`config.mk`:
```
export PLATFORM = ihp-sg13g2
export DESIGN_NAME = lsu_ctrl_flat
export DESIGN_NICKNAME = d
export VERILOG_FILES = /design/src/rtl/lsu_ctrl_if.sv /design/src/rtl/lsu_ctrl.sv /design/src/flat_wrapper.sv
export SDC_FILE = /design/constraint.sdc
export NUM_CORES = 1
export LEC_CHECK = 0
export ABC_AREA = 1
export ABC_CLOCK_PERIOD_IN_PS = 2650
export BUFFER_PORTS_ARGS = -buffer_cell sg13g2_buf_2
export CORE_MARGIN = 22
export CORE_UTILIZATION = 40
export DETAILED_ROUTE_END_ITERATION = 6
export HOLD_SLACK_MARGIN = 0.05
export PLACE_DENSITY = 0.68
export SLEW_MARGIN = 15
export SYNTH_ARGS = -nofsm -noshare
export SYNTH_HDL_FRONTEND = slang
export SYNTH_SLANG_ARGS = --single-unit
```
`constraint.sdc`:
```
create_clock -name clk -period 2.65 [get_ports clk]
set_input_delay 0.3975 -clock clk [delete_from_list [all_inputs] [get_ports clk]]
set_output_delay 0.3975 -clock clk [all_outputs]
set_load 0.05 [all_outputs]
```
`src/rtl/lsu_ctrl_if.sv`:
```
// lsu_ctrl_if -- memory bus between the load/store unit and the data memory.
//
// Signals:
//   bus_req    master -> slave  transaction in progress
//   bus_we     master -> slave  1 = store, 0 = load
//   bus_addr   master -> slave  word-aligned byte address (bits [1:0] = 00)
//   bus_be     master -> slave  byte enables, bit k = byte lane k (little-endian)
//   bus_wdata  master -> slave  store data, already replicated onto the lanes
//   bus_rdata  slave -> master  load data, valid while bus_ack is high
//   bus_ack    slave -> master  one-cycle completion pulse
//
// Modports: master (load/store unit side), slave (memory side).

interface lsu_ctrl_if;
   logic        bus_req;
   logic        bus_we;
   logic [31:0] bus_addr;
   logic [3:0]  bus_be;
   logic [31:0] bus_wdata;
   logic [31:0] bus_rdata;
   logic        bus_ack;

   modport master (
      output bus_req, bus_we, bus_addr, bus_be, bus_wdata,
      input  bus_rdata, bus_ack
   );

   modport slave (
      input  bus_req, bus_we, bus_addr, bus_be, bus_wdata,
      output bus_rdata, bus_ack
   );
endinterface

```
`src/rtl/lsu_ctrl.sv`:
```
// lsu_ctrl -- load/store unit controller between the datapath and the memory bus.
//
// Turns a datapath load/store request into a single bus transaction, stalls the
// pipeline while it is outstanding, extracts and extends load data, checks
// alignment and aborts a transaction the bus never acknowledges.
//
// Parameters:
//   TIMEOUT       bus wait cycles before abort (1..255)
// Ports:
//   clk, reset    clock, asynchronous active-high reset
//   memread       load request (held while stall is high)
//   memwrite      store request (held while stall is high)
//   size          00 byte, 01 half, 10/11 word
//   lsu_unsigned  1 = zero-extend loads, 0 = sign-extend
//   addr, wdata   byte address and store data
//   readdata      load result, valid in the DONE cycle
//   stall         freeze PC and register write
//   misalign      combinational: the current request is misaligned
//   err           sticky misalign/timeout flag
//   bus           memory bus, master side

module lsu_ctrl #(
   parameter int unsigned TIMEOUT = 15
) (
   input  logic               clk,
   input  logic               reset,
   input  logic               memread,
   input  logic               memwrite,
   input  logic [1:0]         size,
   input  logic               lsu_unsigned,
   input  logic [31:0]        addr,
   input  logic [31:0]        wdata,
   output logic [31:0]        readdata,
   output logic               stall,
   output logic               misalign,
   output logic               err,
   lsu_ctrl_if.master         bus
);

   typedef enum logic [1:0] {IDLE, BUSY, DONE} state_t;

   localparam logic [7:0] TIMEOUT_CNT = 8'(TIMEOUT);

   state_t      state_q, state_d;
   logic        req_active;
   logic        aligned;
   logic        start;
   logic        timeout_hit;
   logic [3:0]  be_d;
   logic [31:0] wdata_d;
   logic [1:0]  size_q;
   logic [1:0]  off_q;
   logic        uns_q;
   logic [7:0]  wait_cnt;
   logic [7:0]  load_byte;
   logic [15:0] load_half;
   logic [31:0] load_data;

   // Alignment check, byte-enable pattern and store-lane replication for the
   // incoming request. Replicating narrow stores onto every lane lets the
   // memory pick the data purely from bus_be.
   always_comb begin
      aligned = 1'b1;
      be_d    = 4'b1111;
      wdata_d = wdata;
      case (size)
         2'b00: begin
            be_d    = 4'b0001 << addr[1:0];
            wdata_d = {4{wdata[7:0]}};
         end
         2'b01: begin
            aligned = ~addr[0];
            be_d    = addr[1] ? 4'b1100 : 4'b0011;
            wdata_d = {2{wdata[15:0]}};
         end
         default: begin
            aligned = (addr[1:0] == 2'b00);
            be_d    = 4'b1111;
            wdata_d = wdata;
         end
      endcase
   end

   assign req_active  = memread | memwrite;
   assign misalign    = req_active & ~aligned;
   assign start       = (state_q == IDLE) & req_active & aligned;
   assign stall       = (state_q == BUSY) | start;
   assign bus.bus_req = (state_q == BUSY);

   // The abort fires on the cycle whose increment would reach TIMEOUT, so a
   // never-acknowledged access spends exactly TIMEOUT cycles in BUSY.
   // An ack in the same cycle takes priority.
   assign timeout_hit = (state_q == BUSY) & ~bus.bus_ack
                        & ((wait_cnt + 8'd1) == TIMEOUT_CNT);

   // Load lane extraction and extension, using the lane/size captured when
   // the transaction started rather than the live datapath inputs.
   always_comb begin
      load_byte = bus.bus_rdata[7:0];
      case (off_q)
         2'd0:    load_byte = bus.bus_rdata[7:0];
         2'd1:    load_byte = bus.bus_rdata[15:8];
         2'd2:    load_byte = bus.bus_rdata[23:16];
         default: load_byte = bus.bus_rdata[31:24];
      endcase
      load_half = off_q[1] ? bus.bus_rdata[31:16] : bus.bus_rdata[15:0];
      case (size_q)
         2'b00:   load_data = uns_q ? {24'd0, load_byte}
                                    : {{24{load_byte[7]}}, load_byte};
         2'b01:   load_data = uns_q ? {16'd0, load_half}
                                    : {{16{load_half[15]}}, load_half};
         default: load_data = bus.bus_rdata;
      endcase
   end

   // Next-state logic: DONE always lasts exactly one cycle so the datapath
   // sees readdata for one cycle with stall low.
   always_comb begin
      state_d = state_q;
      case (state_q)
         IDLE:    if (start) state_d = BUSY;
         BUSY:    if (bus.bus_ack || timeout_hit) state_d = DONE;
         DONE:    state_d = IDLE;
         default: state_d = IDLE;
      endcase
   end

   // State register.
   always_ff @(posedge clk or posedge reset) begin
      if (reset) state_q <= IDLE;
      else       state_q <= state_d;
   end

   // Bus request capture, wait counter, load result and sticky error.
   // Bus outputs are only loaded on BUSY entry, which keeps them stable for
   // the whole transaction.
   always_ff @(posedge clk or posedge reset) begin
      if (reset) begin
         bus.bus_addr  <= 32'd0;
         bus.bus_be    <= 4'd0;
         bus.bus_we    <= 1'b0;
         bus.bus_wdata <= 32'd0;
         size_q        <= 2'd0;
         off_q         <= 2'd0;
         uns_q         <= 1'b0;
         wait_cnt      <= 8'd0;
         readdata      <= 32'd0;
         err           <= 1'b0;
      end else begin
         if (misalign) err <= 1'b1;
         if ((state_q == IDLE) && misalign) readdata <= 32'd0;
         if (start) begin
            bus.bus_addr  <= {addr[31:2], 2'b00};
            bus.bus_be    <= be_d;
            bus.bus_we    <= memwrite;
            bus.bus_wdata <= wdata_d;
            size_q        <= size;
            off_q         <= addr[1:0];
            uns_q         <= lsu_unsigned;
            wait_cnt      <= 8'd0;
         end
         if (state_q == BUSY) begin
            if (bus.bus_ack) begin
               if (!bus.bus_we) readdata <= load_data;
            end else begin
               wait_cnt <= wait_cnt + 8'd1;
               if (timeout_hit) begin
                  readdata <= 32'd0;
                  err      <= 1'b1;
               end
            end
         end
      end
   end

endmodule

```
`src/flat_wrapper.sv`:
```
// flat-port wrapper written by rule: the top's interface ports become plain ports
module lsu_ctrl_flat 
#(
   parameter int unsigned TIMEOUT = 15
)
  (clk, reset, memread, memwrite, size, lsu_unsigned, addr, wdata, readdata, stall, misalign, err, bus_bus_req, bus_bus_we, bus_bus_addr, bus_bus_be, bus_bus_wdata, bus_bus_rdata, bus_bus_ack);
  lsu_ctrl_if bus_i ();
  input  logic clk;
  input  logic reset;
  input  logic memread;
  input  logic memwrite;
  input  logic [1:0] size;
  input  logic lsu_unsigned;
  input  logic [31:0] addr;
  input  logic [31:0] wdata;
  output logic [31:0] readdata;
  output logic stall;
  output logic misalign;
  output logic err;
  output wire logic [$bits(bus_i.bus_req)-1:0] bus_bus_req;
  output wire logic [$bits(bus_i.bus_we)-1:0] bus_bus_we;
  output wire logic [$bits(bus_i.bus_addr)-1:0] bus_bus_addr;
  output wire logic [$bits(bus_i.bus_be)-1:0] bus_bus_be;
  output wire logic [$bits(bus_i.bus_wdata)-1:0] bus_bus_wdata;
  input wire logic [$bits(bus_i.bus_rdata)-1:0] bus_bus_rdata;
  input wire logic [$bits(bus_i.bus_ack)-1:0] bus_bus_ack;
  assign bus_bus_req = bus_i.bus_req;
  assign bus_bus_we = bus_i.bus_we;
  assign bus_bus_addr = bus_i.bus_addr;
  assign bus_bus_be = bus_i.bus_be;
  assign bus_bus_wdata = bus_i.bus_wdata;
  assign bus_i.bus_rdata = bus_bus_rdata;
  assign bus_i.bus_ack = bus_bus_ack;
  lsu_ctrl #(.TIMEOUT(TIMEOUT)) u_core (.clk(clk), .reset(reset), .memread(memread), .memwrite(memwrite), .size(size), .lsu_unsigned(lsu_unsigned), .addr(addr), .wdata(wdata), .readdata(readdata), .stall(stall), .misalign(misalign), .err(err), .bus(bus_i));
endmodule
```
==> results of run 1 <==
[power by group through the flow]
stage	combinational (W)	clock (W)	sequential, W
final	0.00318	0.00250	0.00368
after global routing	0.00342	0.00262	0.00375
after CTS	0.00321	0.00252	0.00369
after detailed placement	0.00321	0	0.00370
after global placement	0.00318	0	0.00370
after floorplan	0.00123	0	0.00473
[routing by layer]
layer,global-route usage [%],routed length [microns],part of all wire (%)
Metal2,17.9,12600,48
Metal3,14.9,13400,51
Metal4,0,347,1.3
Metal5,0,0,0
[synth_stat cells (all sizes together) (5+ instances only)]
library cell,count,area share [%]
a21o,9,1.1
a21oi,62,5.3
a22oi,7,0.71
buf,39,3.6
dfrbpq,115,53
inv,69,3.6
mux2,42,7.1
nand2,171,12
nand2b,19,1.6
nand3,28,2.4
nor2,21,1.6
nor2b,9,0.76
nor3,5,0.49
o21ai,66,5.6
[cell usage in the layout (no fill, tap or decap), types with 2 or more instances in the layout]
master / count
sg13g2_a21oi_1: 62
sg13g2_a22oi_1: 7
sg13g2_inv_1: 79
sg13g2_buf_2: 210
sg13g2_o21ai_1: 66
sg13g2_nor3_1: 4
sg13g2_nor2b_1: 9
sg13g2_inv_2: 2
sg13g2_and2_1: 2
sg13g2_a21o_1: 9
sg13g2_buf_16: 16
sg13g2_xnor2_1: 2
sg13g2_nor2_1: 17
sg13g2_nand2b_1: 19
sg13g2_tielo: 2
sg13g2_dfrbpq_1: 115
sg13g2_nand2_2: 25
sg13g2_nor2_2: 4
sg13g2_nand3_1: 28
sg13g2_nand3b_1: 2
sg13g2_nand4_1: 2
sg13g2_buf_1: 61
sg13g2_nand2_1: 146
sg13g2_buf_8: 33
sg13g2_mux2_1: 42
[sequential cells by signal, indices dropped and copies added, names as in the netlist]
name,flops
u_core.uns_q,1
u_core.bus.bus_addr,30
u_core.err,1
u_core.off_q,2
u_core.state_q,2
u_core.readdata,32
u_core.size_q,2
u_core.bus.bus_be,4
u_core.wait_cnt,8
u_core.bus.bus_wdata,32
u_core.bus.bus_we,1
[worst max-delay path by stage]
stage / from / end / slack [ns] / depth (start not counted)
after floorplan: reset / u_core.bus.bus_addr[10] / 0.07 / 1
after global placement: size[0] / u_core.bus.bus_addr[7] / 0.82 / 9
after detailed placement: size[0] / u_core.bus.bus_addr[31] / 0.75 / 9
after CTS: size[0] / stall / 0.91 / 7
after global routing: size[0] / stall / 0.82 / 7
final: size[0] / stall / 0.92 / 7
[critical path, delay by kind of cell]
family	cells	cell delay, ns
compound gates	1	0.15
buf+inv	3	0.34
simple gates	3	0.45
[cell families after synthesis]
| group | synth area share (%) |
|---|---|
| compound gates | 12.7 |
| mux | 7.14 |
| other cells | 0.0680 |
| xor+xnor | 0.272 |
| buf+inv | 7.19 |
| simple gates | 19.9 |
| flops | 52.8 |
[final cells by class]
| type | instances | area [sq um] | share of cell area [%] |
|---|---|---|---|
| clock inverters | 13 | 70.8 | 0.498 |
| flip-flops and latches | 115 | 5630 | 39.6 |
| multi-input cells | 447 | 4270 | 30.0 |
| inverters | 69 | 385 | 2.70 |
| clock buffers | 49 | 1500 | 10.6 |
| tie cells | 2 | 14.5 | 0.102 |
| repair buffers | 271 | 2350 | 16.5 |
[through the flow]
| step | std cells | setup WS, ns | hold WS, ns | instance area, sq um |
|---|---|---|---|---|
| after floorplan | 672 | 0.0726 | 0.268 | 10700 |
| after global placement | 904 | 0.821 | 0.278 | 12600 |
| after detailed placement | 904 | 0.748 | 0.281 | 12600 |
| after CTS | 966 | 0.912 | 0.205 | 14200 |
| after global routing | 966 | 0.817 | 0.196 | 14200 |
| final | 966 | 0.925 | 0.224 | 14200 |
==> results.sh, run 1 <==
export IMPL_io_pin_count=209
export IMPL_antenna_left=0
export IMPL_ctsRootBufferMaster="sg13g2_buf_8"
export IMPL_worst_hold_path_endpoint="u_core.uns_q"
export IMPL_coreArea_sq_mm=0.0265
export IMPL_detailroute_via_count=5327
export IMPL_antenna_cells_inserted=0
export IMPL_routed_wl_microns=26300
export IMPL_placement_rows=43
export IMPL_finalHoldViolations=0
export IMPL_power_share_switching_pct=33.6
export IMPL_crit_path_end_kind="primary output"
export IMPL_drc=0
export IMPL_fmax_mhz=580
export IMPL_yosys_cell_types_count=27
export IMPL_p_seq_share_pct=39.3
export IMPL_finalPower_w=0.00935
export IMPL_critPathMaxFanout=8
export IMPL_cts_hold_fix_buffers=0
export IMPL_final_core_util_pct=53.6
export IMPL_area_growth_pct=33.2
export IMPL_postCtsSetupBuffers=0
export IMPL_postCtsResizedCells=0
export IMPL_gr_usage_all_layers_pct=8.14
export IMPL_seq_area_frac_synth_pct=52.8
export IMPL_vdd_drop_max_mv=9.89
export IMPL_layout_drive_gt1_share_pct=30.2
export IMPL_r2r_start="u_core.off_q[1]"
export IMPL_n_fill_cell=1489
export IMPL_cap_viol_max_count=0
export IMPL_holdCritPathClass="input port to flip-flop"
export IMPL_cp_slowest_stage_delay_ns=0.27
export IMPL_power_density_mw_per_mm2=658
export IMPL_numCtsBuffers=49
export IMPL_syn_inst_count=671
export IMPL_crit_chain="buf_2, inv_1, nand2_2, a22oi_1, nand2_1, nand2_1, buf_2"
export IMPL_die_area_sq_mm=0.0430
export IMPL_cts_max_path_buffers=3
export IMPL_tns_ns=0
export IMPL_first_global_vias=5800
export IMPL_crit_reg2reg_capture="u_core.readdata[10]"
export IMPL_numClockSinks=115
export IMPL_wire_length_of_the_first_global_routing_pass_microns=39200
export IMPL_mappedNetlistArea_sq_mm=0.0107
export IMPL_hold_path_cell_count=3
export IMPL_timing_final_max_slew_violations=0
export IMPL_numPortBuffers=206
export IMPL_fin_worst_skew_ns=0.00365
export IMPL_route_detailed_vias_per_inst=5.51
export IMPL_min_delay_start="lsu_unsigned"
export IMPL_fp_dieW_microns=207
export IMPL_tightestPinTransition_ns=0.379
export IMPL_floorplan_die_height_microns=207
export IMPL_worst_endpoint_required_ns=2.25
export IMPL_worst_setup_path_start_kind="input port"
export IMPL_failed_checks="max-fanout violations"
export IMPL_synthesis_area_per_instance_sq_um=15.9
export IMPL_timing_worst_setup_path_type="input port to primary output"
export IMPL_clockPowerShare_pct=26.7
export IMPL_total_number_of_tap_cells=0
export IMPL_grt_start_max_net_pins=17
export IMPL_drt_iter0_markers=245
export IMPL_timing_final_crit_share_pct=65.1
export IMPL_globalRoute_totalOverflow=0
export IMPL_arrival_time_worst_endpoint_ns=1.33
export IMPL_worstSkewPairLatency_ns=0.36
export IMPL_synth_warnings=1
export IMPL_leakage_power_nw=874
export IMPL_outcome="finished with violations"
export IMPL_postSynthRegisterBits=115
export IMPL_ff2ff_path_depth=10
export IMPL_routedWlPerCell_microns=27.3
export IMPL_headroom_to_the_max_slew_limit_pct=84.9
export IMPL_drv_fanout=1
export IMPL_first_pass_iters=4
export IMPL_tritoncts="built"
export IMPL_clk_pin_slew_ns=0.02
export IMPL_postSynth_topFlopCell="sg13g2_dfrbpq_1"
export IMPL_p_switching_w=0.00314
export IMPL_setup_slack_of_the_most_critical_reg_to_reg_path_ns=1.14
export IMPL_layout_min_cycle_time_ns=1.73
export IMPL_number_of_levels_in_the_clock_h_tree=5
export IMPL_setup_violations=0
export IMPL_p_comb_share_pct=34.0
export IMPL_internal_power_w=0.00621
export IMPL_design_final_nets=1059
export IMPL_detailed_place_hpwl_microns=21300
export IMPL_cp_slowest_cell="sg13g2_nand2_1"
export IMPL_initial_antenna_violation_count=0
export IMPL_finalWeightedCongestion=0.598
export IMPL_floorplan_initialDensity_pct=40.2
export IMPL_grt_setup_unrepaired="false"
Power figures use the tool's default switching activity.
==> run 2, diff against run 1 <==
ABC_AREA = 0   (was 1)
ABC_CLOCK_PERIOD_IN_PS = 1400   (was 2650)
clock period = 1.4 ns   (was 2.65 ns; I/O delays follow)
==> run 2 against run 1 <==
  * The run still ends with max-fanout violations unresolved
  * Non-clock buffer count increased by 62
  * Setup slack got worse by 0.83 ns
  * Power up 76%
  * Synthesized cell count down 13%
  * Cell count shrank 3.8%
  * Utilization up 2.6 points
  * Largest cell class unchanged
==> results.sh, run 2 <==
export IMPL_outcome="finished with violations"
export IMPL_failed_checks="max-fanout violations"
export IMPL_headroom_to_the_max_slew_limit_pct=88.4
export IMPL_fin_worst_skew_ns=0.00616
export IMPL_route_metal3_wl_microns=13600
export IMPL_r2r_start="u_core.off_q[1]"
export IMPL_drv_fanout=1
export IMPL_detailroute_via_count=5325
export IMPL_fmax_mhz=769
export IMPL_antenna_cells_inserted=0
export IMPL_power_density_mw_per_mm2=1100
export IMPL_route_detailed_vias_per_inst=5.73
export IMPL_first_global_vias=5621
export IMPL_timing_final_crit_share_pct=92.9
export IMPL_timing_worst_setup_path_type="flip-flop to primary output"
export IMPL_placement_rows=43
export IMPL_total_number_of_tap_cells=0
export IMPL_grt_start_max_net_pins=17
export IMPL_timing_final_ws_setup_ns=0.0989
export IMPL_synth_most_common_cell="sg13g2_dfrbpq_1"
export IMPL_final_common_cell="sg13g2_buf_2"
export IMPL_critPathMaxFanout=4
export IMPL_drc=0
export IMPL_holdCritPathClass="input port to flip-flop"
export IMPL_leakage_power_nw=848
export IMPL_synthesis_area_per_instance_sq_um=18.3
export IMPL_cts_max_path_buffers=3
export IMPL_setup_violations=0
export IMPL_arrival_time_worst_endpoint_ns=1.09
export IMPL_tightestPinTransition_ns=0.292
export IMPL_timing_critical_path_from="u_core.state_q[1]"
export IMPL_number_of_levels_in_the_clock_h_tree=5
export IMPL_worst_setup_path_start_kind="flip-flop"
export IMPL_initial_antenna_violation_count=0
export IMPL_timing_final_max_slew_violations=0
export IMPL_layout_min_cycle_time_ns=1.30
export IMPL_detailed_place_hpwl_microns=21600
export IMPL_worstSkewPairLatency_ns=0.37
export IMPL_finalWeightedCongestion=0.614
export IMPL_syn_inst_count=582
export IMPL_ctsRootBufferMaster="sg13g2_buf_8"
export IMPL_mostFrequentLayoutCells="214 x sg13g2_buf_2, 114 x sg13g2_dfrbpq_1, 75 x sg13g2_buf_1"
export IMPL_worst_endpoint_required_ns=1.19
export IMPL_coreArea_sq_mm=0.0264
export IMPL_yosys_cell_types_count=33
export IMPL_globalRoute_totalOverflow=0
export IMPL_synth_cells_most_frequent="115 x sg13g2_dfrbpq_1, 63 x sg13g2_o21ai_1, 60 x sg13g2_nand2_1"
export IMPL_post_synth_top_area_cell="sg13g2_dfrbpq_1"
export IMPL_critical_path_endpoint="stall"
export IMPL_synth_warnings=1
export IMPL_ys_top_cells_by_area="sg13g2_dfrbpq_1 53%, sg13g2_mux2_1 10%, sg13g2_o21ai_1 5.4%, sg13g2_a21oi_1 4.6%, sg13g2_nand2_1 4.1%"
export IMPL_seq_area_frac_synth_pct=52.9
export IMPL_routedWlPerCell_microns=29.8
export IMPL_numClockSinks=115
export IMPL_wire_length_of_the_first_global_routing_pass_microns=40600
export IMPL_postSynth_topFlopCell="sg13g2_dfrbpq_1"
export IMPL_floorplan_initialDensity_pct=40.3
export IMPL_n_fill_cell=1412
export IMPL_gr_usage_all_layers_pct=8.55
export IMPL_cap_viol_max_count=0
export IMPL_tns_ns=0
export IMPL_finalHoldViolations=0
export IMPL_die_area_sq_mm=0.0430
export IMPL_numPortBuffers=206
export IMPL_vdd_drop_max_mv=9.88
export IMPL_biggestRegsByFlops="u_core.bus.bus_wdata (32), u_core.readdata (32), u_core.bus.bus_addr (30)"
export IMPL_io_pin_count=209
export IMPL_ff2ff_path_depth=7
export IMPL_synth_top_area_share_pct=52.9
export IMPL_metal4_wl_post_dr_microns=346
export IMPL_crit_reg2reg_capture="u_core.readdata[10]"
export IMPL_antenna_left=0
export IMPL_postSynthRegisterBits=115
export IMPL_setup_slack_of_the_most_critical_reg_to_reg_path_ns=0.14
export IMPL_drt_iter0_markers=224
export IMPL_first_pass_iters=4
export IMPL_routed_wl_microns=27700
export IMPL_metal2_length_microns=13700
export IMPL_clk_pin_slew_ns=0.02
export IMPL_min_delay_start="wdata[25]"
export IMPL_numCtsBuffers=49
export IMPL_area_growth_pct=39.5
export IMPL_fp_dieW_microns=207
export IMPL_design_final_nets=1022
export IMPL_mappedNetlistArea_sq_mm=0.0107
export IMPL_floorplan_die_height_microns=207
export IMPL_layout_drive_gt1_share_pct=30.6
export IMPL_tritoncts="built"
export IMPL_pre_cts_ws_ns=0.00558
export IMPL_crit_path_end_kind="primary output"
==> run 2: how the worst min path moves through the flow <==
stage,endpoint,slack [ns],cells past startpoint
2_1_floorplan,u_core.wait_cnt[7],0.27,2
3_3_place_gp,u_core.readdata[11],0.27,2
3_5_place_dp,u_core.readdata[5],0.27,2
4_1_cts,u_core.bus.bus_wdata[25],0.05,3
5_1_grt,u_core.bus.bus_wdata[1],0.05,2
6_report,u_core.bus.bus_wdata[25],0.07,3
==> run 2: where the power goes <==
group	switching, W	total [W]	internal (W)
Clock	0.00133	0.00474	0.00341
Sequential	0.000510	0.00660	0.00609
Combinational	0.00335	0.00509	0.00174
Total	0.00519	0.0164	0.0112
==> run 2: layer usage <==
layer   share of wire [%]  up-vias  track usage (%)
Metal2                 50     2441             20.0
Metal3                 49       65             14.7
Metal1                  -     2819                -
Metal5                  0        -                0
Metal4                1.2        0           0.0731
==> run 2: worst max-delay path, cell delays in order (launching register included) <==
cell and delay (ns):
sg13g2_dfrbpq_2 0.19, sg13g2_nor2_2 0.09, sg13g2_nand4_1 0.15, sg13g2_buf_4 0.12, sg13g2_nand2_1 0.07, sg13g2_buf_8 0.11
==> run 2: final cells by class <==
| cell class | instances | area (sq um) | area share, % |
|---|---|---|---|
| Sequential cell | 115 | 5640 | 37.9 |
| Multi-Input combinational cell | 396 | 4300 | 28.9 |
| Timing Repair Buffer | 333 | 3230 | 21.7 |
| Clock buffer | 49 | 1500 | 10.1 |
| Inverter | 21 | 120 | 0.805 |
| Clock inverter | 13 | 70.8 | 0.476 |
| Tie cell | 2 | 14.5 | 0.0976 |
==> run 2: timing repair <==
item / in CTS / in global routing
endpoints found under the hold margin: 33 / 0
setup buffers: 1 / 4
cloned: 0 / 0
endpoints found under the setup margin: 1 / 1
resized for setup: 1 / 3
hold buffers: 33 / 0
pin swaps: 1 / 2
==> run 2: cell families after synthesis <==
| group | count (synthesis) | synth area share, % |
|---|---|---|
| buffers and inverters | 70 | 6.81 |
| multiplexers | 61 | 10.8 |
| other | 1 | 0.0681 |
| XOR/XNOR | 3 | 0.409 |
| AO/OA/AOI/OAI | 171 | 16.2 |
| AND/OR/NAND/NOR | 161 | 12.9 |
| flip-flops | 115 | 52.9 |
==> run 2: per-stage QoR <==
stage / area [sq um] / util (%) / power (W) / std cells / hold WS, ns
after detailed placement: 12700 / 48.0 / 0.0116 / 829 / 0.275
after floorplan: 10700 / - / 0.0101 / 583 / 0.272
final: 14900 / 56.2 / 0.0164 / 929 / 0.0688
after CTS: 14800 / 56.1 / 0.0165 / 925 / 0.0517
after global routing: 14900 / 56.2 / 0.0171 / 929 / 0.0502
after global placement: 12700 / 48.0 / 0.0116 / 827 / 0.273
